[config.mk]
export PLATFORM = asap7
export DESIGN_NAME = id_ex_stage
export DESIGN_NICKNAME = d
export VERILOG_FILES = /design/src/rtl/id_ex_stage.sv
export SDC_FILE = /design/constraint.sdc
export NUM_CORES = 1
export LEC_CHECK = 0
export ABC_AREA = 1
export BUFFER_PORTS_ARGS = -buffer_cell BUFx4_ASAP7_75t_R
export CAP_MARGIN = 20
export CORE_ASPECT_RATIO = 1.4
export CORE_MARGIN = 1.5
export CORE_UTILIZATION = 40
export CORNER = BC
export DETAILED_ROUTE_END_ITERATION = 6
export PLACE_DENSITY_LB_ADDON = 0.12
export SLEW_MARGIN = 20
export SYNTH_ARGS = -nofsm -noshare
export SYNTH_HDL_FRONTEND = slang
export SYNTH_SLANG_ARGS = --single-unit
export TNS_END_PERCENT = 20
[constraint.sdc]
# times in ps, capacitances in fF
create_clock -name clk -period 197 [get_ports clk]
set_clock_uncertainty 10 [all_clocks]
set_input_delay 19.7 -clock clk [delete_from_list [all_inputs] [get_ports clk]]
set_output_delay 19.7 -clock clk [all_outputs]
set_load 3 [all_outputs]
[src/rtl/id_ex_stage.sv]
// -----------------------------------------------------------------------------
// id_ex_stage
//   ID/EX pipeline register with execute-operand forwarding, placed directly
//   ahead of the ALU. Decoded operands and control are captured on every rising
//   edge unless the stage is stalled or flushed. ALU operands are then selected
//   combinationally from the EX/MEM and MEM/WB results.
//
// Ports
//   clk, rst_n            clock (rising edge), asynchronous active-low reset
//   StallE, FlushE        hold / bubble controls from the hazard unit
//   ValidD, RD1D, RD2D,   decode-slot instruction: qualifier, operands,
//   ImmExtD, PCD, Rs1D,   immediate, PC, register indices, control bundle,
//   Rs2D, RdD, CtrlD,     ALU operation and operand-B select
//   ALUControlD, ALUSrcD
//   ALUResultM, RdM,      EX/MEM forward source
//   RegWriteM
//   ResultW, RdW,         MEM/WB forward source
//   RegWriteW
//   SrcAE, SrcBE,         ALU operands and store data after forwarding
//   WriteDataE
//   ALUControlE, PCE,     registered execute-slot fields
//   RdE, CtrlE, ValidE
//
// Slot protocol: ValidD/ValidE qualify the decode and execute slots. Nothing
//   flows backwards here. On each rising edge FlushE loads a bubble (all E
//   registers zero, so ValidE=0 and RegWrite=CtrlE[0]=0) and takes priority
//   over StallE. StallE holds every E register. Otherwise the decode slot is
//   loaded, and an invalid decode slot (ValidD=0) loads as a bubble.
// -----------------------------------------------------------------------------
module id_ex_stage #(
  parameter int XLEN   = 32,
  parameter int REG_W  = 5,
  parameter int CTRL_W = 6
) (
  input  logic              clk,
  input  logic              rst_n,
  input  logic              StallE,
  input  logic              FlushE,
  input  logic              ValidD,
  input  logic [XLEN-1:0]   RD1D,
  input  logic [XLEN-1:0]   RD2D,
  input  logic [XLEN-1:0]   ImmExtD,
  input  logic [XLEN-1:0]   PCD,
  input  logic [REG_W-1:0]  Rs1D,
  input  logic [REG_W-1:0]  Rs2D,
  input  logic [REG_W-1:0]  RdD,
  input  logic [CTRL_W-1:0] CtrlD,
  input  logic [2:0]        ALUControlD,
  input  logic              ALUSrcD,
  input  logic [XLEN-1:0]   ALUResultM,
  input  logic [REG_W-1:0]  RdM,
  input  logic              RegWriteM,
  input  logic [XLEN-1:0]   ResultW,
  input  logic [REG_W-1:0]  RdW,
  input  logic              RegWriteW,
  output logic [XLEN-1:0]   SrcAE,
  output logic [XLEN-1:0]   SrcBE,
  output logic [XLEN-1:0]   WriteDataE,
  output logic [2:0]        ALUControlE,
  output logic [XLEN-1:0]   PCE,
  output logic [REG_W-1:0]  RdE,
  output logic [CTRL_W-1:0] CtrlE,
  output logic              ValidE
);

  // All execute-slot state in one record so that bubble = '0 and hold = keep.
  typedef struct packed {
    logic              valid;
    logic [CTRL_W-1:0] ctrl;
    logic [2:0]        alu_ctl;
    logic              alu_src;
    logic [XLEN-1:0]   pc;
    logic [XLEN-1:0]   rd1;
    logic [XLEN-1:0]   rd2;
    logic [XLEN-1:0]   imm;
    logic [REG_W-1:0]  rs1;
    logic [REG_W-1:0]  rs2;
    logic [REG_W-1:0]  rd;
  } e_regs_t;

  e_regs_t e_q;
  e_regs_t e_d;

  always_comb begin
    e_d = e_q;
    if (FlushE) begin
      e_d = '0;
    end else if (!StallE) begin
      if (ValidD) begin
        e_d.valid   = 1'b1;
        e_d.ctrl    = CtrlD;
        e_d.alu_ctl = ALUControlD;
        e_d.alu_src = ALUSrcD;
        e_d.pc      = PCD;
        e_d.rd1     = RD1D;
        e_d.rd2     = RD2D;
        e_d.imm     = ImmExtD;
        e_d.rs1     = Rs1D;
        e_d.rs2     = Rs2D;
        e_d.rd      = RdD;
      end else begin
        e_d = '0;
      end
    end
  end

  always_ff @(posedge clk or negedge rst_n) begin
    if (!rst_n) begin
      e_q <= '0;
    end else begin
      e_q <= e_d;
    end
  end

  // Forwarding: the younger producer (EX/MEM) wins over MEM/WB. Register x0 is
  // never forwarded because its architectural value is always zero.
  logic hit_a_m, hit_a_w, hit_b_m, hit_b_w;

  assign hit_a_m = RegWriteM && (RdM != '0) && (RdM == e_q.rs1);
  assign hit_a_w = RegWriteW && (RdW != '0) && (RdW == e_q.rs1);
  assign hit_b_m = RegWriteM && (RdM != '0) && (RdM == e_q.rs2);
  assign hit_b_w = RegWriteW && (RdW != '0) && (RdW == e_q.rs2);

  always_comb begin
    SrcAE = e_q.rd1;
    if (hit_a_m) begin
      SrcAE = ALUResultM;
    end else if (hit_a_w) begin
      SrcAE = ResultW;
    end
  end

  always_comb begin
    WriteDataE = e_q.rd2;
    if (hit_b_m) begin
      WriteDataE = ALUResultM;
    end else if (hit_b_w) begin
      WriteDataE = ResultW;
    end
  end

  assign SrcBE       = e_q.alu_src ? e_q.imm : WriteDataE;
  assign ALUControlE = e_q.alu_ctl;
  assign PCE         = e_q.pc;
  assign RdE         = e_q.rd;
  assign CtrlE       = e_q.ctrl;
  assign ValidE      = e_q.valid;

endmodule

==> results of run 1 <==
critical path, cell delays in order (launching register included):
cell and delay, ps:
DFFASRHQNx1 49, XOR2x2 23, NAND2x1 10, NOR2x1 15, NAND3x2 14, BUFx6f 18
BUFx12f 18, OR2x2 16, OAI21x1 12, AOI21x1 12, BUFx4f 16
sequential cells by signal (all words and copies together), names as in the netlist:
register	count
CtrlE	6
ValidE	1
RdE	5
e_q	107
ALUControlE	3
PCE	32
Yosys cell counts, types with 2 or more instances:
master         n
OR2x2         33
INVx1        222
NOR2x1       106
BUFx6f         3
NOR3x1         3
BUFx5          3
INVx2          2
NAND3x1        2
OAI21x1       96
BUFx2        110
XNOR2x2       14
NAND2x1        3
AO32x1       153
BUFx3         16
AOI21x1       98
DFFASRHQNx1  154
XOR2x2         7
power breakdown:
group | total (mW) | switching [mW] | internal, mW
Sequential | 0.793 | 0.0212 | 0.771
Combinational | 0.969 | 0.439 | 0.529
Clock | 1.53 | 0.552 | 0.977
logic make-up (layout without fill, tap and decap cells):
family / count (synthesis) / count (layout) / synth area share (%)
xor+xnor: 21 / 21 / 2.47
flops: 154 / 154 / 42.8
buf+inv: 357 / 1174 / 14.8
simple gates: 151 / 151 / 10.1
other cells: 1 / 154 / 0.0321
compound gates: 348 / 348 / 29.8
path summary, 6_finish.rpt:
check | from | depth (start not counted) | end
min | ImmExtD[10] | 5 | e_q[25]
min reg2reg | ValidE | 3 | ValidE
max in group asynchronous | rst_n | 5 | RdE[1]
max reg2reg | e_q[143] | 4 | e_q[143]
min in group asynchronous | rst_n | 5 | e_q[85]
max | e_q[6] | 10 | SrcBE[22]
area by class of cell:
cell class	instances	area share, %
Clock inverter	7	0.274
Clock buffer	25	2.92
Tie cell	154	2.95
Tap cell	160	2.04
Timing Repair Buffer	917	36.5
Multi-Input combinational cell	520	25.4
Sequential cell	154	25.5
Inverter	225	4.35
through the flow:
step	utilization (%)	std cells
2_1_floorplan	-	1185
3_3_place_gp	54.2	1639
3_5_place_dp	54.2	1639
4_1_cts	64.4	2016
5_1_grt	68.1	2162
6_report	68.1	2162
per-layer routing:
| layer | vias up | global-route usage, % |
|---|---|---|
| M4 | 204 | 5.98 |
| M1 | 5172 | - |
| M3 | 1051 | 24.1 |
| M7 | - | 0 |
| M6 | 0 | 0 |
| M2 | 7362 | 24.2 |
| M5 | 0 | 5.27 |
repair_timing:
action                                  CTS  global route
hold endpoints to repair                195            55
pin swaps                                 7            10
hold buffers                            337           142
setup buffers                             3             1
gates resized for setup                  44            61
gates cloned                              5             3
endpoints found under the setup margin   96            96
==> results.cfg, run 1 <==
[die]
die_w_um = 18.6
start_util_pct = 40.6
fp.dieH_um = 24.8
rows = 80
coreArea_um2 = 336
fp.dieArea_um2 = 462
pin_count = 377

[detailed_routing]
routed.top_layer = M5
drt-m2-wl_mm = 1.54
vias = 13800
routed_via_density = 6.38
drt_pass1_iterations = 5
wl_m4_um = 615
wl_per_cell_um = 2.24
ant_nets = 0
dr.first_iter.drc_count = 282
route.m3.wl_mm = 2.40
routed_wl_mm = 4.84
drc = 0

[clock_tree]
htree_num_levels = 4
cts_root_buffer = BUFx8
cts.clk_slew.worst_paths_ps = 11
clockBufferDepth = 2
cts_buffers = 17
clock_sinks = 154
cts_tree = done
clock_latency_ps = 59

[cells_and_area]
layout_commonest_cell = BUFx2
layout_common_cells = BUFx2, BUFx4, INVx1, DFFASRHQNx1, TIEHIx1
nets = 2223
n_fill_cell = 1717
area_growth_pct = 67.8
design_area_um2 = 229
seqCellArea_um2 = 58.4
layout-drive-gt1-share_pct = 50.6
multi_input_area_um2 = 58.1
n_antenna_cell = 0

[sta]
post-route-min-period_ps = 302
max-slew-margin-rel_pct = 44.4
hold_viol_final = 0
tightest_slew_ps = 178
worst_slack_ps = -105
rsz0062_at_grt = yes
max_freq_mhz = 3310
slew_violations = 0
setup_viol_count_final = 96
worst_hold_slack_ps = 1.44
tns_ps = -9560
fin_crit_sh_pct = 153

[setup_path]
cp.arrival_ps = 273
critPathKind = flop to primary output
r2r_slack_ps = 52
start_kind = flop
endpoint_kind = primary output
cp_max_fo = 10
critPathRequiredTime_ps = 167

[pwr]
cellPowerDensity_mw_per_mm2 = 14400
ir_drop_mv = 9.30
p_total_mw = 3.29
p_leak_nw = 137

[placement]
place_area_um2 = 182
post-place-ws_ps = -45.1
gp_congestion = 0.565
io_buffers = 376
hpwlAfterDp_mm = 3.32

[run_status]
status = complete, but fails checks
failed_checks = negative setup slack

[synth]
async_reset_ff_share_pct = 100
ys.flop_type = DFFASRHQNx1
netlist_area_um2 = 136
synth_cell_types = 24
netlist_instances = 1032
yosys.area.top_type_share_pct = 42.8
syn_area_per_cell_um2 = 0.132
synth_top_area_cell = DFFASRHQNx1
synth_warnings = 1
synthTopCellsByArea = DFFASRHQNx1, AO32x1, AOI21x1
yosysSeqAreaShare_pct = 42.8
ys_ff_latch = 154

[job]
maxCapViolations = 0

[min_path]
min_path_type = input pin to flop

[global_route]
grt_overflow = 0
first_global_vias = 12400
grt_use_total_pct = 12.1
grt_pass1_wl_mm = 7.00
grt_start_max_net_pins = 154
No activity file was read; power rests on OpenSTA's default activity.
==> run 2: changes to the inputs <==
Settings changed: SKIP_LAST_GASP set to 1.
==> results.cfg, run 2 (synthesized netlist as in run 1, its figures left out) <==
[clock_tree]
cts.clk_slew.worst_paths_ps = 11
clockBufferDepth = 2
cts_root_buffer = BUFx8
cts_tree = done
clock_latency_ps = 60
htree_num_levels = 4
cts_buffers = 17
clock_sinks = 154

[global_route]
first_global_vias = 12400
grt_start_max_net_pins = 154
grt_overflow = 0
grt_pass1_wl_mm = 6.99
grt_use_total_pct = 12.1

[setup_path]
cp_cell_sequence = XOR2x2 > NAND2x1 > NOR2x1 > NAND3x2 > BUFx6f > BUFx6f > OR2x2 > OAI21x1 > AOI21x1 > BUFx4
critPathKind = flop to primary output
cp_num_buf_inv = 3
start_kind = flop
cp_max_fo = 9
max_stage_delay_ps = 49
critPathRequiredTime_ps = 167
endpoint_kind = primary output
path_common_cell = BUFx6f
cp.arrival_ps = 275
cp_top_family = buffers and inverters
slowest_stage = DFFASRHQNx1

[detailed_routing]
routed_via_density = 6.35
vias = 13700
drt_pass1_iterations = 4
ant_nets = 0
wl_per_cell_um = 2.23
dr.first_iter.drc_count = 290
routed_wl_mm = 4.81
drc = 0

[cells_and_area]
n_antenna_cell = 0
layout_common_cells = BUFx2, BUFx4, INVx1, DFFASRHQNx1, TIEHIx1
regMostFlops = e_q
area_growth_pct = 66.6
fin_cells = 2161
design_area_um2 = 227
largest_register_ffs = 107
nets = 2222
layout-drive-gt1-share_pct = 50.5
layout_commonest_cell = BUFx2
fin_util_pct = 67.6

[die]
die_w_um = 18.6
pin_count = 377
coreArea_um2 = 336
fp.dieArea_um2 = 462
fp.dieH_um = 24.8
rows = 80
start_util_pct = 40.6

[placement]
place_inst = 1639
gp_congestion = 0.565
place_area_um2 = 182
io_buffers = 376
hpwlAfterDp_mm = 3.32

[run_status]
failed_checks = negative setup slack
status = complete, but fails checks

[pwr]
p_leak_nw = 134
ir_drop_mv = 9.32
cellPowerDensity_mw_per_mm2 = 14400

[sta]
fin_crit_sh_pct = 154
post-route-min-period_ps = 304
slew_violations = 0
worst_slack_ps = -107
tns_ps = -9770
max_freq_mhz = 3290
worst_hold_slack_ps = 1.20
max-slew-margin-rel_pct = 43.8
rsz0062_at_grt = yes
setup_viol_count_final = 96
hold_viol_final = 0
tightest_slew_ps = 180

[job]
maxCapViolations = 0

[min_path]
min_path_type = input pin to flop
[run 2: cell count changes in the layout (fill, tap and decap cells not counted), sizes merged]
cell / previous run / this run
BUF: 942 / 941
[run 2: path summary, 6_finish.rpt]
path	start	end	slack (ps)	cells after the start
worst min-delay path	Rs1D[0]	e_q[10]	1	5
worst max-delay path	e_q[6]	SrcBE[17]	-107	10
worst max register to register	e_q[143]	e_q[143]	51	4
min in group asynchronous	rst_n	e_q[84]	13	5
max in group asynchronous	rst_n	CtrlE[0]	115	5
worst min register to register	ValidE	ValidE	50	3
[run 2: through the flow]
stage / total power, mW / setup WS [ps]
final: 3.28 / -107
after detailed placement: 1.56 / -45.1
after CTS: 3.22 / -108
after floorplan: 1.20 / -11.7
after global placement: 1.56 / -43.7
after global routing: 3.37 / -115
[run 2: repair_timing]
item                       CTS  global route
hold endpoints to repair   195            55
pin swaps                    6             8
setup endpoints to repair   96            96
setup buffers                3             0
gates resized for setup     25            16
hold buffers               337           142
gates cloned                 5             3
[run 2: worst reg2reg max path, stage delays in order, from the launching register on]
cell and delay, ps:
DFFASRHQNx1 51, BUFx6f 26, INVx1 14, AO32x1 18
BUFx2 13
[run 2: routing by layer]
metal  wire (um)  part of all wire, %  track usage, %
M4           626                   13            5.96
M6             0                    0               0
M3          2380                   49            24.2
M2          1530                   32            24.2
M5           271                  5.6            5.17
M7             0                    0               0
[run 2: cell type report]
class	count	area, um2
tie cells	154	6.74
flip-flops and latches	154	58.4
inverters	225	9.93
well taps	160	4.67
repair buffers	916	82.1
clock inverters	7	0.627
multi-input cells	520	58.0
clock buffers	25	6.68
fillers	1727	109
[run 2: report_power, final]
part / total (mW) / switching, mW / internal (mW)
clock: 1.53 / 0.549 / 0.977
sequential: 0.793 / 0.0211 / 0.771
combinational: 0.956 / 0.432 / 0.524
